This run uses the ASAP7 PDK with modified .lib files. The gates' delay, capacitance and power values were changed, so the results differ from those of the original ASAP7. The other PDK files (.lef, .gds, wire RC) are unchanged.

[src/rtl/vga_scan_controller_if.sv]
// Scan controller bus: line prefetch req/ack handshake plus the timed video outputs.
// Latency: none, signal bundle only.
// Backpressure: line_req/line_idx are held by the controller until line_ack is seen.
interface vga_scan_controller_if #(
  parameter int HDISP = 640,
  parameter int VDISP = 480
);
  localparam int XW = $clog2(HDISP);
  localparam int YW = $clog2(VDISP);

  logic          line_req;
  logic [YW-1:0] line_idx;
  logic          line_ack;
  logic          vga_HS;
  logic          vga_VS;
  logic          vga_BLANK;
  logic [XW-1:0] pix_x;
  logic [YW-1:0] pix_y;
  logic          frame_start;
  logic          underflow;

  // Controller side
  modport master (
    output line_req, line_idx, vga_HS, vga_VS, vga_BLANK,
           pix_x, pix_y, frame_start, underflow,
    input  line_ack
  );

  // Framebuffer reader / display side
  modport slave (
    input  line_req, line_idx, vga_HS, vga_VS, vga_BLANK,
           pix_x, pix_y, frame_start, underflow,
    output line_ack
  );
endinterface

[src/rtl/vga_scan_controller.sv]
// VGA scan controller: h/v timing, blanking, pixel coordinates and one-line-ahead prefetch.
// Latency: all outputs registered and aligned to the internal (h,v) counters of the same cycle.
// Backpressure: a request is held until acked; a late ack raises sticky underflow, scan never stalls.
module vga_scan_controller #(
  parameter int HDISP  = 640,
  parameter int HFP    = 16,
  parameter int HPULSE = 96,
  parameter int HBP    = 48,
  parameter int VDISP  = 480,
  parameter int VFP    = 11,
  parameter int VPULSE = 2,
  parameter int VBP    = 31
) (
  input  logic                  clk,
  input  logic                  rst,
  input  logic                  en,
  vga_scan_controller_if.master bus
);

  localparam int HTOTAL = HDISP + HFP + HPULSE + HBP;
  localparam int VTOTAL = VDISP + VFP + VPULSE + VBP;
  localparam int HW     = $clog2(HTOTAL);
  localparam int VW     = $clog2(VTOTAL);
  localparam int XW     = $clog2(HDISP);
  localparam int YW     = $clog2(VDISP);

  localparam logic [HW-1:0] H_LAST  = HW'(HTOTAL - 1);
  localparam logic [HW-1:0] H_DISP  = HW'(HDISP);
  localparam logic [HW-1:0] H_SYNC0 = HW'(HDISP + HFP);
  localparam logic [HW-1:0] H_SYNC1 = HW'(HDISP + HFP + HPULSE);
  localparam logic [VW-1:0] V_LAST  = VW'(VTOTAL - 1);
  localparam logic [VW-1:0] V_DISP  = VW'(VDISP);
  localparam logic [VW-1:0] V_PRE   = VW'(VDISP - 1);
  localparam logic [VW-1:0] V_SYNC0 = VW'(VDISP + VFP);
  localparam logic [VW-1:0] V_SYNC1 = VW'(VDISP + VFP + VPULSE);

  typedef enum logic [1:0] {
    S_IDLE,
    S_PRIME,
    S_RUN
  } state_t;

  state_t        r_state;
  logic [HW-1:0] r_h;
  logic [VW-1:0] r_v;
  logic          r_line_req;
  logic [YW-1:0] r_line_idx;
  logic          r_hs;
  logic          r_vs;
  logic          r_blank;
  logic [XW-1:0] r_pix_x;
  logic [YW-1:0] r_pix_y;
  logic          r_frame_start;
  logic          r_underflow;

  logic [HW-1:0] w_nh;
  logic [VW-1:0] w_nv;
  logic          w_frame_end;
  logic          w_hs;
  logic          w_vs;
  logic          w_blank;
  logic [XW-1:0] w_px;
  logic [YW-1:0] w_py;

  // Next counter position and the timing outputs that belong to it, so the
  // registered outputs line up with the counters they were computed from.
  always_comb begin
    w_frame_end = (r_h == H_LAST) && (r_v == V_LAST);
    w_nh        = (r_h == H_LAST) ? '0 : r_h + 1'b1;
    w_nv        = r_v;
    if (r_h == H_LAST) begin
      w_nv = (r_v == V_LAST) ? '0 : r_v + 1'b1;
    end
    w_hs    = !((w_nh >= H_SYNC0) && (w_nh < H_SYNC1));
    w_vs    = !((w_nv >= V_SYNC0) && (w_nv < V_SYNC1));
    w_blank = (w_nh < H_DISP) && (w_nv < V_DISP);
    w_px    = w_blank ? w_nh[XW-1:0] : '0;
    w_py    = w_blank ? w_nv[YW-1:0] : '0;
  end

  // Controller FSM, scan counters, prefetch handshake and registered outputs.
  always_ff @(posedge clk) begin
    if (rst) begin
      r_state       <= S_IDLE;
      r_h           <= '0;
      r_v           <= '0;
      r_line_req    <= 1'b0;
      r_line_idx    <= '0;
      r_hs          <= 1'b1;
      r_vs          <= 1'b1;
      r_blank       <= 1'b0;
      r_pix_x       <= '0;
      r_pix_y       <= '0;
      r_frame_start <= 1'b0;
      r_underflow   <= 1'b0;
    end else begin
      // An ack retires the outstanding request; ack without a request is ignored.
      if (r_line_req && bus.line_ack) begin
        r_line_req <= 1'b0;
      end

      case (r_state)
        S_IDLE: begin
          if (en) begin
            r_state    <= S_PRIME;
            r_line_req <= 1'b1;
            r_line_idx <= '0;
          end
        end

        // Line 0 must be buffered before the first pixel; en is ignored here.
        S_PRIME: begin
          if (bus.line_ack) begin
            r_state       <= S_RUN;
            r_h           <= '0;
            r_v           <= '0;
            r_hs          <= 1'b1;
            r_vs          <= 1'b1;
            r_blank       <= 1'b1;
            r_pix_x       <= '0;
            r_pix_y       <= '0;
            r_frame_start <= 1'b1;
          end
        end

        S_RUN: begin
          if (w_frame_end && !en) begin
            // Frame finished with scan disabled: park with idle outputs.
            r_state       <= S_IDLE;
            r_h           <= '0;
            r_v           <= '0;
            r_hs          <= 1'b1;
            r_vs          <= 1'b1;
            r_blank       <= 1'b0;
            r_pix_x       <= '0;
            r_pix_y       <= '0;
            r_frame_start <= 1'b0;
          end else begin
            r_h           <= w_nh;
            r_v           <= w_nv;
            r_hs          <= w_hs;
            r_vs          <= w_vs;
            r_blank       <= w_blank;
            r_pix_x       <= w_px;
            r_pix_y       <= w_py;
            r_frame_start <= (w_nh == '0) && (w_nv == '0);

            // Starting a display line while its fetch is still unacked.
            if ((w_nh == '0) && (w_nv < V_DISP) && r_line_req && !bus.line_ack) begin
              r_underflow <= 1'b1;
            end

            // Prefetch the next line at the start of the front porch. A request
            // still pending (even one acked this cycle) causes this slot to be skipped.
            if ((w_nh == H_DISP) && !r_line_req) begin
              if (w_nv < V_PRE) begin
                r_line_req <= 1'b1;
                r_line_idx <= w_nv[YW-1:0] + 1'b1;
              end else if ((w_nv == V_LAST) && en) begin
                r_line_req <= 1'b1;
                r_line_idx <= '0;
              end
            end
          end
        end

        default: r_state <= S_IDLE;
      endcase
    end
  end

  assign bus.line_req    = r_line_req;
  assign bus.line_idx    = r_line_idx;
  assign bus.vga_HS      = r_hs;
  assign bus.vga_VS      = r_vs;
  assign bus.vga_BLANK   = r_blank;
  assign bus.pix_x       = r_pix_x;
  assign bus.pix_y       = r_pix_y;
  assign bus.frame_start = r_frame_start;
  assign bus.underflow   = r_underflow;

endmodule

[src/flat_wrapper.sv]
// flat-port wrapper written by rule: the top's interface ports become plain ports
module vga_scan_controller_flat 
#(
  parameter int HDISP  = 640,
  parameter int HFP    = 16,
  parameter int HPULSE = 96,
  parameter int HBP    = 48,
  parameter int VDISP  = 480,
  parameter int VFP    = 11,
  parameter int VPULSE = 2,
  parameter int VBP    = 31
)
  (clk, rst, en, bus_line_req, bus_line_idx, bus_vga_HS, bus_vga_VS, bus_vga_BLANK, bus_pix_x, bus_pix_y, bus_frame_start, bus_underflow, bus_line_ack);
  vga_scan_controller_if #(.HDISP(HDISP), .VDISP(VDISP)) bus_i ();
  input  logic clk;
  input  logic rst;
  input  logic en;
  output wire logic [$bits(bus_i.line_req)-1:0] bus_line_req;
  output wire logic [$bits(bus_i.line_idx)-1:0] bus_line_idx;
  output wire logic [$bits(bus_i.vga_HS)-1:0] bus_vga_HS;
  output wire logic [$bits(bus_i.vga_VS)-1:0] bus_vga_VS;
  output wire logic [$bits(bus_i.vga_BLANK)-1:0] bus_vga_BLANK;
  output wire logic [$bits(bus_i.pix_x)-1:0] bus_pix_x;
  output wire logic [$bits(bus_i.pix_y)-1:0] bus_pix_y;
  output wire logic [$bits(bus_i.frame_start)-1:0] bus_frame_start;
  output wire logic [$bits(bus_i.underflow)-1:0] bus_underflow;
  input wire logic [$bits(bus_i.line_ack)-1:0] bus_line_ack;
  assign bus_line_req = bus_i.line_req;
  assign bus_line_idx = bus_i.line_idx;
  assign bus_vga_HS = bus_i.vga_HS;
  assign bus_vga_VS = bus_i.vga_VS;
  assign bus_vga_BLANK = bus_i.vga_BLANK;
  assign bus_pix_x = bus_i.pix_x;
  assign bus_pix_y = bus_i.pix_y;
  assign bus_frame_start = bus_i.frame_start;
  assign bus_underflow = bus_i.underflow;
  assign bus_i.line_ack = bus_line_ack;
  vga_scan_controller #(.HDISP(HDISP), .HFP(HFP), .HPULSE(HPULSE), .HBP(HBP), .VDISP(VDISP), .VFP(VFP), .VPULSE(VPULSE), .VBP(VBP)) u_core (.clk(clk), .rst(rst), .en(en), .bus(bus_i));
endmodule
[config.mk]
export PLATFORM = asap7
export DESIGN_NAME = vga_scan_controller_flat
export DESIGN_NICKNAME = d
export VERILOG_FILES = /design/src/rtl/vga_scan_controller_if.sv /design/src/rtl/vga_scan_controller.sv /design/src/flat_wrapper.sv
export SDC_FILE = /design/constraint.sdc
export NUM_CORES = 1
export LEC_CHECK = 0
export ABC_CLOCK_PERIOD_IN_PS = 446
export BUFFER_PORTS_ARGS = -buffer_cell BUFx2_ASAP7_75t_R
export CORE_MARGIN = 1.2
export CORE_UTILIZATION = 50
export CORNER = TC
export DETAILED_ROUTE_END_ITERATION = 6
export PLACE_DENSITY = 0.71
export SLEW_MARGIN = 20
export SYNTH_ARGS = -nofsm -noshare
export SYNTH_HDL_FRONTEND = slang
export SYNTH_SLANG_ARGS = --single-unit
export TC_NLDM_LIB_FILES = /design/modified/asap7sc7p5t_AO_RVT_TT_nldm_211120.lib /design/modified/asap7sc7p5t_INVBUF_RVT_TT_nldm_220122.lib /design/modified/asap7sc7p5t_OA_RVT_TT_nldm_211120.lib /design/modified/asap7sc7p5t_SIMPLE_RVT_TT_nldm_211120.lib /design/modified/asap7sc7p5t_SEQ_RVT_TT_nldm_220123.lib
[constraint.sdc]
# times in ps, capacitances in fF
create_clock -name clk -period 446 [get_ports clk]
set_clock_uncertainty 20 [all_clocks]
set_input_delay 44.6 -clock clk [delete_from_list [all_inputs] [get_ports clk]]
set_output_delay 44.6 -clock clk [all_outputs]
set_load 5 [all_outputs]
[asap7_excerpts/config.mk]
# From asap7/config.mk (excerpt)
# The design's config.mk overrides what is set with ?=.
export DONT_USE_CELLS          = *x1p*_ASAP7* *xp*_ASAP7*
export DONT_USE_CELLS          += SDF* ICG*
export PLACE_DENSITY ?= 0.60
export MIN_ROUTING_LAYER       ?= M2
export MIN_CLK_ROUTING_LAYER   ?= M4
export MAX_ROUTING_LAYER       ?= M7
[asap7_excerpts/tech.lef]
# From asap7/lef/asap7_tech_1x_201209.lef (excerpt)
LAYER M1
  TYPE ROUTING ;
  DIRECTION VERTICAL ;
  PITCH 0.036 ;
  WIDTH 0.018 ;
END M1
LAYER M2
  TYPE ROUTING ;
  DIRECTION HORIZONTAL ;
  WIDTH 0.018 ;
  PITCH 0.045 0.036 ;
END M2
LAYER M3
  TYPE ROUTING ;
  DIRECTION VERTICAL ;
  PITCH 0.036 ;
  WIDTH 0.018 ;
END M3
LAYER M4
  TYPE ROUTING ;
  DIRECTION HORIZONTAL ;
  PITCH 0.048 ;
  WIDTH 0.024 ;
END M4
LAYER M5
  TYPE ROUTING ;
  DIRECTION VERTICAL ;
  PITCH 0.048 ;
  WIDTH 0.024 ;
END M5
LAYER M6
  TYPE ROUTING ;
  DIRECTION HORIZONTAL ;
  PITCH 0.064 ;
  WIDTH 0.032 ;
END M6
LAYER M7
  TYPE ROUTING ;
  DIRECTION VERTICAL ;
  PITCH 0.064 ;
  WIDTH 0.032 ;
  TYPE ROUTING ;
  DIRECTION VERTICAL ;
END M7
# From asap7/lef/asap7sc7p5t_28_R_1x_220121a.lef (excerpt)
SITE asap7sc7p5t
  CLASS CORE ;
  SIZE 0.054 BY 0.270 ;
END asap7sc7p5t
[asap7_excerpts/setRC.tcl]
# From asap7/setRC.tcl (excerpt)
# kohm/um and fF/um, for estimates until the routed wires are extracted.
set_layer_rc -layer M2 -resistance 4.62311E-02 -capacitance 1.84542E-01
set_layer_rc -layer M3 -resistance 3.63251E-02 -capacitance 1.53955E-01
set_layer_rc -layer M4 -resistance 2.03083E-02 -capacitance 1.89434E-01
set_layer_rc -layer M5 -resistance 1.93005E-02 -capacitance 1.71593E-01
set_layer_rc -layer M6 -resistance 1.18619E-02 -capacitance 1.76146E-01
set_layer_rc -layer M7 -resistance 1.25311E-02 -capacitance 1.47030E-01
set_wire_rc -signal -resistance 3.23151E-02 -capacitance 1.73323E-01
set_wire_rc -clock -resistance 5.13971E-02 -capacitance 1.44549E-01
[asap7_excerpts/modified/cells.lib]
/* Modified .lib (not the original ASAP7 values) */
/* Excerpt of the modified library that the flow read. It holds, for a selection of cell families,
   the type with the most instances after synthesis of run 1. Some cells of the worst setup path
   after synthesis of run 1 are included. Delay tables are given for some arcs of that path, cut to
   the rows and columns near its slews and loads. Of an arc's conditions, only those that set its
   delay on the path are kept. The other tables are samples, cut to their first index points. All
   files have the units and conditions of the first. Other cells, attributes and tables are omitted.
   */
/* /design/modified/asap7sc7p5t_AO_RVT_TT_nldm_211120.lib (modified) */
library (asap7sc7p5t_AO_RVT_TT_nldm_211120) {
  delay_model : table_lookup;
  capacitive_load_unit (1,ff);
  leakage_power_unit : "1pW";
  time_unit : "1ps";
  voltage_unit : "1V";
  nom_voltage : 0.7;
  lu_table_template (delay_template_7x7_x1) {
    variable_1 : input_net_transition;
    variable_2 : total_output_net_capacitance;
  }
  cell (AO21x1_ASAP7_75t_R) {
    area : 0.08748;
    leakage_power () {
      value : 71.5865;
    }
    pin (Y) {
      direction : output;
      function : "(A1 * A2) + (B)";
      timing () {
        related_pin : "A1";
        timing_sense : positive_unate;
        timing_type : combinational;
        cell_rise (delay_template_7x7_x1) {
          index_1 ("5, 10, 20");
          index_2 ("0.72, 1.44, 2.88");
          values ( \
            "20.0259, 23.9565, 31.0987", \
            "21.3566, 25.2852, 32.421", \
            "23.8008, 27.7337, 34.8839" \
          );
        }
      }
    }
    pin (A1) {
      direction : input;
      capacitance : 0.750634;
      rise_capacitance : 0.750634;
      fall_capacitance : 0.739097;
    }
    pin (A2) {
      direction : input;
      capacitance : 0.769527;
      rise_capacitance : 0.769527;
      fall_capacitance : 0.768973;
    }
    pin (B) {
      direction : input;
      capacitance : 0.770495;
      rise_capacitance : 0.762088;
      fall_capacitance : 0.770495;
    }
  }
}
/* /design/modified/asap7sc7p5t_INVBUF_RVT_TT_nldm_220122.lib (modified) */
library (asap7sc7p5t_INVBUF_RVT_TT_nldm_211120) {
  lu_table_template (delay_template_7x7_x1) {
    variable_1 : input_net_transition;
    variable_2 : total_output_net_capacitance;
  }
  power_lut_template (power_template_7x7_x1) {
    variable_1 : input_transition_time;
    variable_2 : total_output_net_capacitance;
  }
  cell (BUFx2_ASAP7_75t_R) {
    area : 0.0729;
    leakage_power () {
      value : 159.618;
    }
    pin (Y) {
      direction : output;
      function : "A";
    }
    pin (A) {
      direction : input;
      capacitance : 0.539622;
      rise_capacitance : 0.539622;
      fall_capacitance : 0.539572;
    }
  }
  cell (BUFx6f_ASAP7_75t_R) {
    area : 0.1458;
    pin (Y) {
      direction : output;
      function : "A";
      timing () {
        related_pin : "A";
        timing_sense : positive_unate;
        timing_type : combinational;
        cell_fall (delay_template_7x7_x1) {
          index_1 ("10, 20");
          index_2 ("5.76, 11.52, 23.04");
          values ( \
            "15.1515, 18.0147, 23.1231", \
            "17.844, 20.7075, 25.8037" \
          );
        }
      }
    }
    pin (A) {
      direction : input;
      capacitance : 1.2149;
      rise_capacitance : 1.21371;
      fall_capacitance : 1.2149;
    }
  }
  cell (INVx1_ASAP7_75t_R) {
    area : 0.04374;
    leakage_power () {
      value : 35.2996;
    }
    pin (Y) {
      direction : output;
      function : "!A";
      timing () {
        related_pin : "A";
        timing_sense : negative_unate;
        timing_type : combinational;
        cell_rise (delay_template_7x7_x1) {
          index_1 ("5, 10, 20");
          index_2 ("0.72, 1.44, 2.88");
          values ( \
            "7.25251, 10.3333, 16.3543", \
            "9.13433, 12.1967, 18.1785", \
            "12.1729, 16.032, 22.2228" \
          );
        }
      }
      internal_power () {
        related_pin : "A";
        rise_power (power_template_7x7_x1) {
          index_1 ("5, 10");
          index_2 ("0.72, 1.44, 2.88");
          values ( \
            "0.0875347, 0.089825, 0.0913723", \
            "0.0836906, 0.0858514, 0.086513" \
          );
        }
      }
    }
    pin (A) {
      direction : input;
      capacitance : 0.843102;
      rise_capacitance : 0.843102;
      fall_capacitance : 0.84272;
    }
  }
}
/* /design/modified/asap7sc7p5t_OA_RVT_TT_nldm_211120.lib (modified) */
library (asap7sc7p5t_OA_RVT_TT_nldm_211120) {
  lu_table_template (delay_template_7x7_x1) {
    variable_1 : input_net_transition;
    variable_2 : total_output_net_capacitance;
  }
  cell (OA21x2_ASAP7_75t_R) {
    area : 0.10206;
    leakage_power () {
      value : 216.943;
    }
    pin (Y) {
      direction : output;
      function : "(A1 * B) + (A2 * B)";
    }
    pin (A1) {
      direction : input;
      capacitance : 0.610152;
      rise_capacitance : 0.601859;
      fall_capacitance : 0.610152;
    }
    pin (A2) {
      direction : input;
      capacitance : 0.64338;
      rise_capacitance : 0.642316;
      fall_capacitance : 0.64338;
    }
    pin (B) {
      direction : input;
      capacitance : 0.629919;
      rise_capacitance : 0.629919;
      fall_capacitance : 0.621622;
    }
  }
  cell (OA33x2_ASAP7_75t_R) {
    area : 0.1458;
    pin (Y) {
      direction : output;
      function : "(A1 * B1) + (A1 * B2) + (A1 * B3) + (A2 * B1) + (A2 * B2) + (A2 * B3) + (A3 * B1) + (A3 * B2) + (A3 * B3)";
      timing () {
        related_pin : "B3";
        timing_sense : positive_unate;
        timing_type : combinational;
        when : "(A1 * !A2 * !A3 * !B1 * !B2)";
        cell_rise (delay_template_7x7_x1) {
          index_1 ("20, 40, 80, 160");
          index_2 ("1.44, 2.88");
          values ( \
            "27.3736, 31.0068", \
            "33.0086, 36.6384", \
            "41.1548, 44.8944", \
            "51.9207, 55.8758" \
          );
        }
      }
    }
    pin (A1) {
      direction : input;
      capacitance : 0.567328;
      rise_capacitance : 0.566128;
      fall_capacitance : 0.567328;
    }
    pin (A2) {
      direction : input;
      capacitance : 0.534413;
      rise_capacitance : 0.534228;
      fall_capacitance : 0.534413;
    }
    pin (A3) {
      direction : input;
      capacitance : 0.605485;
      rise_capacitance : 0.605485;
      fall_capacitance : 0.596557;
    }
    pin (B1) {
      direction : input;
      capacitance : 0.603748;
      rise_capacitance : 0.596424;
      fall_capacitance : 0.603748;
    }
    pin (B2) {
      direction : input;
      capacitance : 0.582425;
      rise_capacitance : 0.57544;
      fall_capacitance : 0.582425;
    }
    pin (B3) {
      direction : input;
      capacitance : 0.643575;
      rise_capacitance : 0.643575;
      fall_capacitance : 0.643563;
    }
  }
}
/* /design/modified/asap7sc7p5t_SIMPLE_RVT_TT_nldm_211120.lib (modified) */
library (asap7sc7p5t_SIMPLE_RVT_TT_nldm_211120) {
  lu_table_template (delay_template_7x7_x1) {
    variable_1 : input_net_transition;
    variable_2 : total_output_net_capacitance;
  }
  power_lut_template (power_template_7x7_x1) {
    variable_1 : input_transition_time;
    variable_2 : total_output_net_capacitance;
  }
  cell (AND2x2_ASAP7_75t_R) {
    area : 0.08748;
    leakage_power () {
      value : 92.8673;
    }
    pin (Y) {
      direction : output;
      function : "(A * B)";
      timing () {
        related_pin : "A";
        timing_sense : positive_unate;
        timing_type : combinational;
        cell_rise (delay_template_7x7_x1) {
          index_1 ("5, 10, 20");
          index_2 ("1.44, 2.88, 5.76");
          values ( \
            "13.3427, 15.8031, 20.0777", \
            "14.1744, 16.6274, 20.9185", \
            "15.7595, 18.2083, 22.4885" \
          );
        }
      }
      internal_power () {
        related_pin : "B";
        rise_power (power_template_7x7_x1) {
          index_1 ("5, 10");
          index_2 ("1.44, 2.88");
          values ( \
            "0.113813, 0.118966", \
            "0.111615, 0.116711" \
          );
        }
      }
    }
    pin (A) {
      direction : input;
      capacitance : 0.468826;
      rise_capacitance : 0.468826;
      fall_capacitance : 0.456;
    }
    pin (B) {
      direction : input;
      capacitance : 0.510532;
      rise_capacitance : 0.510244;
      fall_capacitance : 0.510532;
    }
  }
  cell (NAND2x1_ASAP7_75t_R) {
    area : 0.08748;
    leakage_power () {
      value : 104.921;
    }
    pin (Y) {
      direction : output;
      function : "(!A) + (!B)";
    }
    pin (A) {
      direction : input;
      capacitance : 1.00008;
      rise_capacitance : 1.00008;
      fall_capacitance : 0.963511;
    }
    pin (B) {
      direction : input;
      capacitance : 1.00023;
      rise_capacitance : 0.998731;
      fall_capacitance : 1.00023;
    }
  }
  cell (NAND2x2_ASAP7_75t_R) {
    area : 0.1458;
    pin (Y) {
      direction : output;
      function : "(!A) + (!B)";
      timing () {
        related_pin : "B";
        timing_sense : negative_unate;
        timing_type : combinational;
        cell_rise (delay_template_7x7_x1) {
          index_1 ("5, 10, 20");
          index_2 ("2.88, 5.76, 11.52");
          values ( \
            "12.9176, 19.5154, 32.3465", \
            "14.8137, 21.3369, 34.2098", \
            "18.7804, 25.3096, 38.1264" \
          );
        }
      }
    }
    pin (A) {
      direction : input;
      capacitance : 1.94127;
      rise_capacitance : 1.94127;
      fall_capacitance : 1.86602;
    }
    pin (B) {
      direction : input;
      capacitance : 2.05992;
      rise_capacitance : 2.05852;
      fall_capacitance : 2.05992;
    }
  }
  cell (NOR2x1_ASAP7_75t_R) {
    area : 0.08748;
    leakage_power () {
      value : 70.574;
    }
    pin (Y) {
      direction : output;
      function : "(!A * !B)";
      timing () {
        related_pin : "B";
        timing_sense : negative_unate;
        timing_type : combinational;
        cell_fall (delay_template_7x7_x1) {
          index_1 ("10, 20");
          index_2 ("0.72, 1.44");
          values ( \
            "6.88628, 8.77169", \
            "8.8784, 11.2739" \
          );
        }
      }
    }
    pin (A) {
      direction : input;
      capacitance : 1.2517;
      rise_capacitance : 1.20468;
      fall_capacitance : 1.2517;
    }
    pin (B) {
      direction : input;
      capacitance : 1.27147;
      rise_capacitance : 1.27147;
      fall_capacitance : 1.26839;
    }
  }
  cell (OR2x2_ASAP7_75t_R) {
    area : 0.08748;
    leakage_power () {
      value : 136.669;
    }
    pin (Y) {
      direction : output;
      function : "(A) + (B)";
    }
    pin (A) {
      direction : input;
      capacitance : 0.552322;
      rise_capacitance : 0.540049;
      fall_capacitance : 0.552322;
    }
    pin (B) {
      direction : input;
      capacitance : 0.567633;
      rise_capacitance : 0.567633;
      fall_capacitance : 0.566319;
    }
  }
  cell (OR5x1_ASAP7_75t_R) {
    area : 0.11664;
    pin (Y) {
      direction : output;
      function : "(A) + (B) + (C) + (D) + (E)";
      timing () {
        related_pin : "E";
        timing_sense : positive_unate;
        timing_type : combinational;
        cell_fall (delay_template_7x7_x1) {
          index_1 ("20, 40, 80");
          index_2 ("1.44, 2.88, 5.76");
          values ( \
            "37.588, 42.7568, 51.1769", \
            "39.8915, 45.0529, 53.4719", \
            "43.3926, 48.6261, 57.1226" \
          );
        }
      }
    }
    pin (A) {
      direction : input;
      capacitance : 0.56316;
      rise_capacitance : 0.56316;
      fall_capacitance : 0.561674;
    }
    pin (B) {
      direction : input;
      capacitance : 0.511937;
      rise_capacitance : 0.49939;
      fall_capacitance : 0.511937;
    }
    pin (C) {
      direction : input;
      capacitance : 0.510127;
      rise_capacitance : 0.49722;
      fall_capacitance : 0.510127;
    }
    pin (D) {
      direction : input;
      capacitance : 0.510813;
      rise_capacitance : 0.498175;
      fall_capacitance : 0.510813;
    }
    pin (E) {
      direction : input;
      capacitance : 0.551479;
      rise_capacitance : 0.537925;
      fall_capacitance : 0.551479;
    }
  }
  cell (XNOR2x1_ASAP7_75t_R) {
    area : 0.17496;
    pin (Y) {
      direction : output;
      function : "(A * B) + (!A * !B)";
      timing () {
        related_pin : "B";
        timing_sense : positive_unate;
        timing_type : combinational;
        when : "A";
        cell_fall (delay_template_7x7_x1) {
          index_1 ("10, 20, 40");
          index_2 ("2.88, 5.76");
          values ( \
            "18.2389, 24.1421", \
            "20.6972, 26.6068", \
            "24.8522, 30.7604" \
          );
        }
      }
    }
    pin (A) {
      direction : input;
      capacitance : 1.83867;
      rise_capacitance : 1.7985;
      fall_capacitance : 1.83867;
    }
    pin (B) {
      direction : input;
      capacitance : 1.83478;
      rise_capacitance : 1.82158;
      fall_capacitance : 1.83478;
    }
  }
  cell (XNOR2x2_ASAP7_75t_R) {
    area : 0.16038;
    leakage_power () {
      value : 208.153;
    }
    pin (Y) {
      direction : output;
      function : "(A * B) + (!A * !B)";
    }
    pin (A) {
      direction : input;
      capacitance : 1.17691;
      rise_capacitance : 1.17176;
      fall_capacitance : 1.17691;
    }
    pin (B) {
      direction : input;
      capacitance : 1.13782;
      rise_capacitance : 1.13782;
      fall_capacitance : 1.01128;
    }
  }
}
/* /design/modified/asap7sc7p5t_SEQ_RVT_TT_nldm_220123.lib (modified) */
library (asap7sc7p5t_SEQ_RVT_TT_nldm_220123) {
  lu_table_template (delay_template_7x7) {
    variable_1 : input_net_transition;
    variable_2 : total_output_net_capacitance;
  }
  power_lut_template (passive_power_template_7x1) {
    variable_1 : input_transition_time;
  }
  cell (DFFHQNx1_ASAP7_75t_R) {
    area : 0.2916;
    leakage_power () {
      value : 197.574;
    }
    pin (QN) {
      direction : output;
      function : "IQN";
      timing () {
        related_pin : "CLK";
        timing_sense : non_unate;
        timing_type : rising_edge;
        cell_fall (delay_template_7x7) {
          index_1 ("5, 10, 20");
          index_2 ("2.88, 5.76");
          values ( \
            "66.0183, 79.9357", \
            "67.9651, 81.883", \
            "71.6288, 85.5502" \
          );
        }
      }
    }
    pin (CLK) {
      direction : input;
      capacitance : 0.536452;
      rise_capacitance : 0.536148;
      fall_capacitance : 0.536452;
      internal_power () {
        when : "(!D * !QN)";
        fall_power (passive_power_template_7x1) {
          index_1 ("5, 10");
          values ( \
            "0.378732, 0.376467" \
          );
        }
      }
    }
    pin (D) {
      direction : input;
      capacitance : 0.631469;
      rise_capacitance : 0.631469;
      fall_capacitance : 0.627948;
    }
    ff (IQN,IQNN) {
      clocked_on : "CLK";
      next_state : "!D";
    }
  }
}
(results with the modified .lib)
==> Word-level counts from Yosys, hierarchy flattened <==
Cells that the tools add are included.
{ "totals": {"regBits": 56, "word_cells": 102, "inputBits": 4} }
{ "classes": {"n_eq_ne": 12, "add_sub_neg": 3, "order_cmp": 7, "n_reduce_logical": 26, "bitwise_logic": 1, "muxes": 41} }
{ "op_table": {"columns": ["operator", "count"], "rows": [
  ["2-to-1 mux 10 bit", 8],
  ["2-to-1 mux 9 bit", 8],
  ["case mux 10 bit (2 select lines)", 3],
  ["equality test 10 bit (second input constant)", 4],
  ["case mux 9 bit (2 select lines)", 2],
  ["less-than comparator 10 x 9 -> 1 bit (second input constant)", 3],
  ["adder 10 x 1 -> 10 bit (second input constant)", 2],
  ["logical NOT 10 bit", 2],
  ["less-than comparator 10 bit (second input constant)", 2],
  ["logical AND 1 bit", 12],
  ["2-to-1 mux 1 bit", 11],
  ["greater-or-equal comparator 10 bit (second input constant)", 1],
  ["greater-or-equal comparator 10 x 9 -> 1 bit (second input constant)", 1],
  ["case mux 1 bit (2 select lines)", 5],
  ["adder 9 x 1 -> 9 bit (second input constant)", 1],
  ["2-to-1 mux 2 bit", 3],
  ["!= test 2 bit (second input constant)", 3],
  ["case mux 2 bit (3 select lines)", 1],
  ["AND reduction 3 bit", 2],
  ["logical NOT 1 bit", 5],
  ["AND reduction 5 bit", 1],
  ["!= test 2 x 1 -> 1 bit (second input constant)", 2],
  ["nonzero test 2 bit", 2],
  ["!= test 3 x 1 -> 1 bit (second input constant)", 1],
  ["5 further kinds", 5]
]} }

==> Longest topological paths before layout <==
Gate-level depths: netlist of run 1.
{ "logic_depth": {"depth_word": 10, "depth_mapped": 12, "mapped_depth_nobuf": 8} }

==> Least setup slack after synthesis of run 1 <==
Ideal clock, no wire load.
{ "synth_path": {"kind": "register to register", "startpoint": "register u_core.r_h[4]", "endpoint": "register u_core.r_pix_x[6] (netlist: u_core.bus.pix_x[6])", "n_path_buf": 1, "arrival_ps": 355.0, "slack_ps": 63.4, "required_time_ps": 418.4, "stages_incl_launch_ff": 10, "synth_period_minus_slack_ps": 382.6, "cell_sequence": "DFFHQNx1 -> OR5x1 -> BUFx6f -> OR5x1 -> XNOR2x1 -> OR5x1 -> OA211x2 -> NAND2x2 -> OA33x2 -> NOR2x1"} }
{ "synth_via": {"elab_chain_len": 7, "elab_cells_between_ends": 12} }
{ "synth_lines": {"columns": ["item", "line_no", "text"], "rows": [
  ["start: declaration", "vga_scan_controller.sv:44", "logic [HW-1:0] r_h;"],
  ["start signal: assignment", "vga_scan_controller.sv:139", "r_h <= w_nh;"],
  ["adder 10 x 1 -> 10 bit or equality test 10 bit (tied branches)", "vga_scan_controller.sv:69, vga_scan_controller.sv:68, vga_scan_controller.sv:71", null],
  ["2-to-1 mux 10 bit, on equally long branches", "vga_scan_controller.sv:69, vga_scan_controller.sv:71", null],
  ["less-than comparator 10 bit or less-than comparator 10 x 9 -> 1 bit (tied branches)", "vga_scan_controller.sv:76", "w_blank = (w_nh < H_DISP) && (w_nv < V_DISP);"],
  ["logical AND 1 bit", "vga_scan_controller.sv:76", null],
  ["2-to-1 mux 10 bit", "vga_scan_controller.sv:77", "w_px = w_blank ? w_nh[XW-1:0] : '0;"],
  ["2-to-1 mux 10 bit (*)", "vga_scan_controller.sv:127", "if (w_frame_end && !en) begin"],
  ["case mux 10 bit (2 select lines) (*)", "vga_scan_controller.sv:102", "case (r_state)"],
  ["end signal: assignment", "vga_scan_controller.sv:144", "r_pix_x <= w_px;"],
  ["end: declaration", "vga_scan_controller.sv:51", "logic [XW-1:0] r_pix_x;"]
]} }
Mark *: on every way between the ends. The rest lies on a longest branch, timed or not.
A chain may end at the register's enable or synchronous reset.

==> Worst setup path after layout of run 1 <==
{ "layout_path": {"startpoint": "register u_core.r_h[1]", "endpoint": "register u_core.r_line_idx[8] (netlist: u_core.bus.line_idx[8])"} }
{ "layout_via": {"elab_chain_len": 7, "elab_cells_between_ends": 20} }
{ "layout_lines": {"columns": ["item", "line_no", "text"], "rows": [
  ["equality test 10 bit", "vga_scan_controller.sv:68, vga_scan_controller.sv:69, vga_scan_controller.sv:71", null],
  ["2-to-1 mux 10 bit", "vga_scan_controller.sv:71", "if (r_h == H_LAST) begin"],
  ["adder 9 x 1 -> 9 bit or less-than comparator 10 x 9 -> 1 bit (tied branches)", "vga_scan_controller.sv:158, vga_scan_controller.sv:156", null],
  ["2-to-1 mux 9 bit", "vga_scan_controller.sv:156", "if (w_nv < V_PRE) begin"],
  ["2-to-1 mux 9 bit", "vga_scan_controller.sv:155", "if ((w_nh == H_DISP) && !r_line_req) begin"],
  ["2-to-1 mux 9 bit", "vga_scan_controller.sv:127", null],
  ["case mux 9 bit (2 select lines)", "vga_scan_controller.sv:102", null],
  ["end signal: assignment", "vga_scan_controller.sv:158", "r_line_idx <= w_nv[YW-1:0] + 1'b1;"],
  ["end: declaration", "vga_scan_controller.sv:47", "logic [YW-1:0] r_line_idx;"]
]} }
Parallel ways exist; a longest one is shown, timed or not. The select of a mux whose other input is x is not followed.

==> Use of the excerpt's cells after synthesis of run 1 <==
{ "synth_cells_by_type": {"columns": ["cell_type", "count", "area_um2"], "rows": [
  ["DFFHQNx1", 56, 16.330],
  ["INVx1", 54, 2.362],
  ["AND2x2", 37, 3.237],
  ["BUFx2", 28, 2.041],
  ["NOR2x1", 24, 2.100],
  ["OA21x2", 21, 2.143],
  ["AO21x1", 17, 1.487],
  ["OR2x2", 17, 1.487],
  ["NAND2x1", 11, 0.962],
  ["OR5x1", 9, 1.050],
  ["XNOR2x2", 8, 1.283],
  ["BUFx6f", 2, 0.292],
  ["OA33x2", 2, 0.292],
  ["XNOR2x1", 1, 0.175],
  ["NAND2x2", 1, 0.146],
  ["types not in the excerpt (18)", 115, 12.743],
  ["total", 403, 48.129]
]} }

==> Worst setup path after synthesis of run 1, arc by arc <==
Ideal clock, no wire load.
{ "synth_launch": {"kind": "register to register", "launch_clk_at_ps": 0.0} }
{ "synth_path_arcs": {"columns": ["cell_type", "arc", "edge_in_out", "input_slew_ps", "fanout", "load_cap_fF", "arc_delay_ps", "t_out_ps"], "rows": [
  ["DFFHQNx1", "CLK to QN", "rise to fall", 0.0, 5, 3.75, 68.3, 68.3],
  ["OR5x1", "E to Y", "fall to fall", 45.3, 2, 1.77, 41.5, 109.8],
  ["BUFx6f", "A to Y", "fall to fall", 17.2, 10, 7.64, 18.0, 127.8],
  ["OR5x1", "D to Y", "fall to fall", 10.2, 2, 2.51, 39.6, 167.5],
  ["XNOR2x1", "B to Y", "fall to fall", 20.8, 6, 5.30, 25.8, 193.3],
  ["OR5x1", "E to Y", "fall to fall", 27.2, 3, 1.79, 39.7, 233.0],
  ["OA211x2", "C to Y", "fall to fall", 17.1, 2, 2.70, 42.4, 275.4],
  ["NAND2x2", "B to Y", "fall to rise", 18.9, 10, 10.66, 35.8, 311.2],
  ["OA33x2", "B3 to Y", "rise to rise", 60.2, 1, 1.27, 36.7, 347.8],
  ["NOR2x1", "B to Y", "rise to fall", 12.5, 1, 0.63, 7.1, 355.0]
]} }
{ "synth_path_end": {"arrival_ps": 355.0, "required_time_ps": 418.4, "slack_ps": 63.4} }

(results with the modified .lib)
==> run metrics, run 1 <==
status=complete, no violations; max-cap violations=0; Worst VDD drop=0.001324 V; # rows=35; htree depth=2; Synthesized Nets=407; Worst R2R Start=u_core.r_h[1]; P_leak=~50 nW; Distinct cells, synth=33; CTS Buffer Depth=2; DR WL/cell=~1.9 um; critical path depth in cells=9; Ys Warns=1; Post-DRT Antenna Nets=0; P&R area growth vs syn=10.66%; RSZ-0062 raised after global routing=false; die area=approximately 150 sq um; Iter 0 DRT Violations=160; Final Hold Viols=0; CORE AREA=slightly above 90 sq um; Final min period=around 410 ps; diode count=0; largest net degree at the start of global routing=28; Worst R2R End=u_core.bus.line_idx[8]; family with the most delay on the worst path=simple AND/OR/NAND/NOR gates; worst min path class=in2reg; CTS tree=built; remaining global-route overflow=0; worst slew pin tran=114.8 ps; cell area after layout=53.26 sq um; sequential fraction of the synthesis area=0.3393; WHS=around 1.5 ps; final core utilization=0.5798; slowest cell on the critical path=DFFHQNx1; most frequent cells in the layout=DFFHQNx1 (56), INVx1 (54), BUFx2 (44); Vias/cell=7.134; I/O pins=38; WP buf/inv=1; CTS root buf=BUFx2; Total Routed Length=slightly below 1000 um; Fillers=488; Syn Inst Count=403; reg-to-reg setup timing slack=approximately 37 ps; Slew Viols, Final=0; critical path startpoint category=register; CP Cell Sequence=OR5x1 -> BUFx3 -> OR5x1 -> NAND2x1 -> OA21x2 -> AND5x1 -> AO211x2 -> AND3x1 -> OR2x2; Mapped Area=~48 sq um; Die Ht=12.21 um; crit-path max cell delay=85 ps; crit path DAT=~420 ps; Power, Total=between 0.0002 and 0.00025 W; slew margin rel.=0.6413; clock sink count=between 50 and 60; post-synthesis register bit count=56; Vias=about 3600; vias in the first global route=approximately 3300; Worst Hold Depth=3; syn avg cell area=about 0.12 sq um; final setup fails=0; worst-skew pair later-pin latency=around 48 ps; most common cell after layout, fill and taps aside=DFFHQNx1; f_max=~2400 MHz; worst-path maximum fanout=10; fraction of the cycle the final worst path needs=0.9178; Num CTS Buffers=5; Initial Util=0.5240; Setup Fix Bufs, Post-CTS=0; PwrDens=roughly 3800 mW/mm^2; dpl hpwl=a little over 700 um; final net count=between 400 and 500; first-pass GRT wire length=between 1500 and 2000 um; Initial DRT Pass Iterations=4; DRC viols=0; Main synth FF type=DFFHQNx1; worst hold start=rst; Async SR Flop Fraction=0; Critical Path Most Common Cell=OR5x1; Crit path required time=approximately 460 ps; All-Layer GR Usage=0.07968; critical path type=reg2reg; CP Capture Type=register; layout cell share with drive strength beyond 1=0.3707; Reg clk slew, reported paths=43 ps; Placed Area=~52 sq um; IO buf count=37; Setup TNS=0 ps; GP Congestion=0.6023; Hold Path End=u_core.r_v[1]; worst r2r path cells=9; die width=about 12 um
==> power breakdown <==
group | total (W) | internal [W] | leakage [nW] | switching, W
Combinational | 0.0000243 | 0.00000629 | 37.9 | 0.0000179
Clock | 0.0000804 | 0.0000289 | 1.60 | 0.0000514
Sequential | 0.000100 | 0.0000985 | 10.5 | 0.00000165
Total | 0.000205 | 0.000134 | 50.1 | 0.0000710
==> flip-flops by register name, indices dropped and copies added, names as in the netlist, 2 cells and up <==
| signal | cells |
|---|---|
| u_core.bus.pix_y | 9 |
| u_core.bus.pix_x | 10 |
| u_core.r_state | 2 |
| u_core.r_v | 10 |
| u_core.r_h | 10 |
| u_core.bus.line_idx | 9 |
==> through the flow <==
| stage | cells | worst slack, ps |
|---|---|---|
| final | 507 | 36.65 |
| after global routing | 507 | 25.77 |
| after CTS | 507 | 39.46 |
| after detailed placement | 498 | 50.22 |
| after global placement | 498 | 53.72 |
| after floorplan | 403 | 63.41 |
==> worst min-delay path, stage by stage <==
cell    delay (ps)
BUFx2           10
BUFx2           25
NOR2x1          13
==> cells in the mapped netlist (all sizes together), types with 12 or more instances <==
cell type,number,area [sq um]
OAI22,13,1.895
OR2,17,1.487
NOR2,24,2.100
OA21,21,2.143
AO32,13,1.516
BUF,32,2.508
NAND2,12,1.108
AO21,17,1.487
DFFHQN,56,16.33
OR3,14,1.225
AND3,33,2.887
INV,54,2.362
AND2,37,3.237
==> per-layer routing <==
| layer | wire, um | GRT usage |
|---|---|---|
| M2 | 393 | 0.1953 |
| M3 | 465 | 0.1555 |
| M4 | 98 | 0.01916 |
| M5 | 19 | 0.01618 |
| M6 | 0 | 0 |
| M7 | 0 | 0 |
==> cell type report <==
cell class,count,area [sq um],share of cell area
Tap cell,70,2.041,0.03832
Multi-Input combinational cell,261,26.93,0.5056
Sequential cell,56,16.33,0.3066
Inverter,54,2.362,0.04435
Clock buffer,7,1.006,0.01889
Timing Repair Buffer,59,4.593,0.08623
==> worst max path at each step <==
stage	startpoint	endpoint	slack, ps
after CTS	u_core.r_h[1]	u_core.bus.line_idx[8]	39
final	u_core.r_h[1]	u_core.bus.line_idx[8]	37
after global placement	u_core.r_h[1]	u_core.bus.line_req	54
after detailed placement	u_core.r_h[1]	u_core.bus.line_req	50
after floorplan	u_core.r_h[4]	u_core.bus.pix_x[6]	63
after global routing	u_core.r_h[1]	u_core.bus.line_idx[8]	26
==> logic make-up after synthesis <==
kind of cell           synth area share
AND/OR/NAND/NOR                  0.3232
flip-flops                       0.3393
AO/OA/AOI/OAI                    0.1960
buffers and inverters            0.1012
XOR/XNOR                        0.04029
==> repair_timing <==
action                    4_1_cts  5_1_grt
hold endpoints to repair        8        0
resized for setup               0        0
hold buffers                    2        0
Note: power is estimated with default switching activity, not from simulation.
==> run 2: changes to the inputs <==
--- a/config.mk
+++ b/config.mk
@@ -5,6 +5,7 @@
 export SDC_FILE = /design/constraint.sdc
 export NUM_CORES = 1
 export LEC_CHECK = 0
+export ABC_AREA = 1
 export ABC_CLOCK_PERIOD_IN_PS = 446
 export BUFFER_PORTS_ARGS = -buffer_cell BUFx2_ASAP7_75t_R
 export CORE_MARGIN = 1.2
(results with the modified .lib)
==> run 2 against run 1 <==
Register-to-register slack worse by 9 ps; sequential cell count stayed put; utilization is 0.94 points lower; fmax is 2.2% lower; critical path type unchanged; highest routed layer unchanged.
==> run metrics, run 2 <==
CTS root buf=BUFx2 (unchanged); Slew Viols, Final=0 (unchanged); DR WL M4=86 um (was 98 um); htree depth=2 (unchanged); most frequent cells in the layout=AND2x2 (81), INVx1 (70), DFFHQNx1 (56) (was DFFHQNx1 (56), INVx1 (54), BUFx2 (44)); CTS Buffer Depth=2 (unchanged); DR WL/cell=1.663 um (was 1.927 um); Setup TNS=0 ps (unchanged); Final min period=418.6 ps (was 409.3 ps); worst-skew pair later-pin latency=48 ps (about the same); Die Ht=12.45 um (was 12.21 um); die width=12.45 um (was 12.21 um); status=complete, no violations (unchanged); Worst Setup SP=u_core.r_h[0] (was u_core.r_h[1]); worst r2r path cells=14 (was 9); fraction of the cycle the final worst path needs=0.9387 (was 0.9178); first-pass GRT wire length=1526 um (was 1583 um); dpl hpwl=713 um (was 716.8 um); post-CTS sizing=0 (unchanged); Main synth FF type=DFFHQNx1 (unchanged); Placed Area=54.47 sq um (was 52.11 sq um); Post-DRT Antenna Nets=0 (unchanged); Total Routed Length=933 um (was 977 um); top cells by area, synth=DFFHQNx1 (32%), AND2x2 (14%), NOR2x1 (8.8%), AND3x1 (7.1%), INVx1 (6.1%) (was DFFHQNx1 (34%), AND2x2 (6.7%), AND3x1 (6.0%), INVx1 (4.9%), OA21x2 (4.5%)); RSZ-0062 raised after global routing=false (unchanged); DP Worst Slack=33.66 ps (was 50.22 ps); critical path startpoint category=register (unchanged); reg-to-reg setup timing slack=27 ps (was 37 ps); area of the multi-input gates=29.44 sq um (was 26.93 sq um); worst min path class=in2reg (unchanged); Ys Warns=1 (unchanged); CP Capture Type=register (unchanged); Synth top area share=0.3231 (was 0.3393); crit path DAT=431 ps (was 424 ps); Worst R2R Start=u_core.r_h[0] (was u_core.r_h[1]); Crit path required time=458 ps (was 461 ps); crit path to=u_core.bus.line_idx[2] (was u_core.bus.line_idx[8]); Initial Util=0.5204 (was 0.5240); Worst R2R End=u_core.bus.line_idx[2] (was u_core.bus.line_idx[8]); CTS tree=built (unchanged); syn avg cell area=0.1120 sq um (was 0.1194 sq um); wire length on M2=408 um (was 393 um); post-synthesis register bit count=56 (unchanged); Distinct cells, synth=25 (was 33); largest net degree at the start of global routing=54 (was 28); post-synth top area cell=DFFHQNx1 (unchanged); Mapped Area=50.53 sq um (was 48.13 sq um); vias in the first global route=3243 (was 3269); Synthesized Nets=455 (was 407); All-Layer GR Usage=0.07514 (was 0.07968); Worst Hold Depth=4 (was 3); Reg clk slew, reported paths=41 ps (was 43 ps); M3 Wirelength=420 um (was 465 um); Worst Slack Setup Final=27.35 ps (was 36.65 ps); P&R area growth vs syn=9.608% (was 10.66%); Syn Inst Count=451 (was 403); Vias=3557 (was 3617); remaining global-route overflow=0 (unchanged); Async SR Flop Fraction=0 (unchanged); PwrDens=3673 mW/mm^2 (was 3845 mW/mm^2); IO buf count=37 (unchanged); Iter 0 DRT Violations=90 (was 160); die area=155.1 sq um (was 149.1 sq um); most common cell after layout, fill and taps aside=AND2x2 (was DFFHQNx1); DRC viols=0 (unchanged); critical path type=reg2reg (unchanged); Final Hold Viols=0 (unchanged); diode count=0 (unchanged); Synth top cells by count=AND2x2 (81), INVx1 (70), DFFHQNx1 (56) (was DFFHQNx1 (56), INVx1 (54), AND2x2 (37)); clock sink count=56 (unchanged); I/O pins=38 (unchanged); Fillers=549 (was 488); # rows=36 (was 35); Num CTS Buffers=5 (unchanged); worst slew pin tran=214.7 ps (was 114.8 ps); GP Congestion=0.5756 (was 0.6023); f_max=2389 MHz (was 2443 MHz); final setup fails=0 (unchanged); Initial DRT Pass Iterations=4 (unchanged); P_leak=48.30 nW (was 50.05 nW); max-cap violations=0 (unchanged); CORE AREA=97.10 sq um (was 91.85 sq um); Worst VDD drop=0.001469 V (was 0.001324 V); slew margin rel.=0.3290 (was 0.6413); final net count=492 (was 441); Vias/cell=6.340 (was 7.134); worst-path maximum fanout=10 (unchanged); sequential cell area=16.33 sq um (unchanged); layout cell share with drive strength beyond 1=0.3763 (was 0.3707); sequential fraction of the synthesis area=0.3231 (was 0.3393); cell area after layout=55.39 sq um (was 53.26 sq um); most frequent cell after synthesis=AND2x2 (was DFFHQNx1)
run 2: layer usage:
| metal | track usage | part of all wire | vias up |
|---|---|---|---|
| M4 | 0.02070 | 0.092 | 21 |
| M1 | - | - | 1502 |
| M5 | 0.01675 | 0.019 | 0 |
| M6 | 0 | 0 | 0 |
| M2 | 0.1876 | 0.44 | 1859 |
| M3 | 0.1410 | 0.45 | 175 |
| M7 | 0 | 0 | - |
run 2: where the power goes:
part	internal [W]	switching (W)
sequential	0.000101	0.00000208
combinational	0.00000977	0.0000276
clock	0.0000130	0.0000501
run 2: through the flow:
step	hold WS (ps)	instances	power, W	utilization
floorplan	19.44	451	0.0001380	-
global placement	42.32	549	0.0001444	0.5610
detailed placement	42.45	549	0.0001446	0.5610
CTS	8.874	561	0.0002057	0.5704
global route	8.229	561	0.0002119	0.5704
finish	10.01	561	0.0002034	0.5704
run 2: logic make-up (layout without fill, tap and decap cells):
kind of cell / after synthesis / after routing / synth area share
AO/OA/AOI/OAI: 74 / 74 / 0.1474
XOR/XNOR: 14 / 14 / 0.04443
flip-flops: 56 / 56 / 0.3231
AND/OR/NAND/NOR: 216 / 216 / 0.3907
buffers and inverters: 91 / 129 / 0.09435
run 2: worst min path at each step:
stage	startpoint	endpoint	slack (ps)
final	rst	u_core.bus.frame_start	10
after CTS	rst	u_core.bus.frame_start	9
after detailed placement	rst	u_core.r_state[0]	42
after floorplan	rst	u_core.r_state[0]	19
after global placement	rst	u_core.r_state[0]	42
after global routing	rst	u_core.bus.frame_start	8
run 2: timing repair:
action | CTS | global route
hold buffers | 4 | 0
endpoints found under the setup margin | 0 | 0
endpoints found under the hold margin | 3 | 0
setup buffers | 0 | 0
run 2: worst max-delay path, cell delays in order, from the launching register on:
cell      delay, ps
DFFHQNx1         91
NOR2x2           19
AND3x1           31
NAND2x2          52
NAND2x2          20
NAND2x2          31
INVx1            14
AND3x1           11
AND2x2           16
NOR2x2           10
NOR2x1            8
OAI21x1          23
BUFx3            27
OAI21x1          13
NOR2x1           12
run 2: cell type report:
class                           count  area share
Clock buffer                        7     0.01000
Tap cell                           72     0.03790
Inverter                           73     0.05844
Timing Repair Buffer               48     0.06607
Clock inverter                      1    0.001316
Multi-Input combinational cell    304      0.5315
Sequential cell                    56      0.2948
==> run 3: changes to the inputs <==
--- a/config.mk
+++ b/config.mk
@@ -8,7 +8,7 @@
 export ABC_AREA = 1
 export ABC_CLOCK_PERIOD_IN_PS = 446
 export BUFFER_PORTS_ARGS = -buffer_cell BUFx2_ASAP7_75t_R
-export CORE_MARGIN = 1.2
+export CORE_MARGIN = 0.5
 export CORE_UTILIZATION = 50
 export CORNER = TC
 export DETAILED_ROUTE_END_ITERATION = 6
(results with the modified .lib)
==> run 3 against run 2 <==
Sequential share of layout area shrank 0.070 points; first-iteration DRC count down 12%; register-to-register slack improved by 12 ps; power is 1.1% higher; via count increased by 1.2%; critical endpoint unchanged; largest power group unchanged.
==> run metrics, run 3 (synthesis gave the netlist of run 2 again) <==
Setup Fix Bufs, Post-CTS=0 (unchanged); most common cell after layout, fill and taps aside=AND2x2 (unchanged); P_leak=48.38 nW (was 48.30 nW); layout cell share with drive strength beyond 1=0.3763 (unchanged); RSZ-0062 raised after global routing=false (unchanged); IO buf count=37 (unchanged); DR WL/cell=1.625 um (was 1.663 um); die width=11.05 um (was 12.45 um); worst slew pin tran=136.2 ps (was 214.7 ps); Vias/cell=6.396 (was 6.340); Final min period=406.3 ps (was 418.6 ps); Reg clk slew, reported paths=45 ps (was 41 ps); post-CTS sizing=0 (unchanged); CORE AREA=99.80 sq um (was 97.10 sq um); status=complete, no violations (unchanged); worst min path class=in2reg (unchanged); clock sink count=56 (unchanged); most frequent cells in the layout=AND2x2 (81), INVx1 (70), DFFHQNx1 (56) (unchanged); Initial DRT Pass Iterations=4 (unchanged); P&R area growth vs syn=9.868% (was 9.608%); worst-skew pair later-pin latency=48 ps (about the same); # rows=37 (was 36); WHS=8.254 ps (was 10.01 ps); critical path startpoint category=register (unchanged); WP buf/inv=1 (was 2); dpl hpwl=713.1 um (was 713 um); max-cap violations=0 (unchanged); first-pass GRT wire length=1523 um (was 1526 um); GP Congestion=0.5629 (was 0.5756); crit-path max cell delay=92 ps (was 91 ps); Iter 0 DRT Violations=79 (was 90); CTS tree=built (unchanged); DRC viols=0 (unchanged); Num CTS Buffers=5 (unchanged); Crit path required time=463 ps (was 458 ps); slowest cell on the critical path=DFFHQNx1 (unchanged); family with the most delay on the worst path=simple AND/OR/NAND/NOR gates (unchanged); slew margin rel.=0.5744 (was 0.3290); fraction of the cycle the final worst path needs=0.9109 (was 0.9387); CTS root buf=BUFx2 (unchanged); vias in the first global route=3245 (was 3243); Vias=3601 (was 3557); Total Routed Length=915 um (was 933 um); PwrDens=3704 mW/mm^2 (was 3673 mW/mm^2); f_max=2462 MHz (was 2389 MHz); CP Capture Type=register (unchanged); Final Hold Viols=0 (unchanged); Placed Area=54.59 sq um (was 54.47 sq um); htree depth=2 (unchanged); All-Layer GR Usage=0.09527 (was 0.07514); die area=122.2 sq um (was 155.1 sq um); remaining global-route overflow=0 (unchanged); largest net degree at the start of global routing=40 (was 54); final setup fails=0 (unchanged); Post-DRT Antenna Nets=0 (unchanged); cell area after layout=55.52 sq um (was 55.39 sq um); critical path type=reg2reg (unchanged); CP Cell Sequence=NOR2x2 -> AND3x1 -> NAND2x2 -> NAND2x1 -> NAND2x1 -> AND2x2 -> AND3x1 -> AND2x2 -> NOR2x1 -> OAI21x1 -> BUFx3 -> OAI21x1 -> NOR2x1 (was NOR2x2 -> AND3x1 -> NAND2x2 -> NAND2x2 -> NAND2x2 -> INVx1 -> AND3x1 -> AND2x2 -> NOR2x2 -> NOR2x1 -> OAI21x1 -> BUFx3 -> OAI21x1 -> NOR2x1); worst-path maximum fanout=10 (unchanged); Initial Util=0.5064 (was 0.5204); final net count=492 (unchanged); Worst VDD drop=0.001481 V (was 0.001469 V); I/O pins=38 (unchanged); Die Ht=11.05 um (was 12.45 um); crit path DAT=423 ps (was 431 ps); Slew Viols, Final=0 (unchanged); diode count=0 (unchanged); Setup TNS=0 ps (unchanged); CTS Buffer Depth=2 (unchanged); Power, Total=0.0002056 W (was 0.0002034 W)
## run 3: changes by cell type in the layout (fill, tap and decap cells not counted)
cell    before  now
BUFx2       47   46
BUFx3        6    5
BUFx6f       1    2
INVx2        3    4
INVx3        1    0
INVx5        0    1
## run 3: final cells by class
class / count / area (sq um)
clock buffers: 6 / 0.4811
clock inverters: 2 / 0.1604
fillers: 532 / 44.28
inverters: 73 / 3.237
multi-input cells: 304 / 29.44
flip-flops and latches: 56 / 16.33
well taps: 74 / 2.158
repair buffers: 48 / 3.718
## run 3: what timing repair did
item	in CTS	in global routing
setup endpoints to repair	0	0
hold buffers	4	0
endpoints found under the hold margin	3	0
## run 3: report_power, final
group | leakage [nW] | total (W) | switching [W] | internal (W)
Clock | 0.682 | 0.0000655 | 0.0000531 | 0.0000124
Combinational | 37.1 | 0.0000373 | 0.0000275 | 0.00000973
Sequential | 10.6 | 0.000103 | 0.00000209 | 0.000101
Total | 48.4 | 0.000206 | 0.0000827 | 0.000123
## run 3: path summary, 6_finish.rpt
path / end / depth (start not counted) / from / slack, ps
worst max-delay path: u_core.bus.line_idx[2] / 13 / u_core.r_h[0] / 40
worst min-delay path: u_core.bus.line_req / 4 / bus_line_ack / 8
worst max register to register: u_core.bus.line_idx[2] / 13 / u_core.r_h[0] / 40
worst min register to register: u_core.bus.line_idx[0] / 3 / u_core.bus.line_idx[0] / 50
## run 3: worst reg2reg max path, stage by stage (launching register included)
cell and delay [ps]:
DFFHQNx1 92, NOR2x2 19, AND3x1 32, NAND2x2 52, NAND2x1 28, NAND2x1 29
AND2x2 18, AND3x1 16, AND2x2 14, NOR2x1 8, OAI21x1 20, BUFx3 24
OAI21x1 14, NOR2x1 10
## run 3: through the flow
stage               cells    util  setup WS (ps)
floorplan             451       -          69.85
global placement      551  0.5470          47.76
detailed placement    551  0.5470          42.58
CTS                   563  0.5563          40.11
global route          563  0.5563          20.97
finish                563  0.5563          39.75
## run 3: routing by layer
metal	track usage	vias up	routed length (um)
M4	0.01910	17	80
M2	0.2379	1878	385
M5	0.01771	0	13
M1	-	1502	-
M7	0	-	0
M6	0	0	0
M3	0.1885	204	435
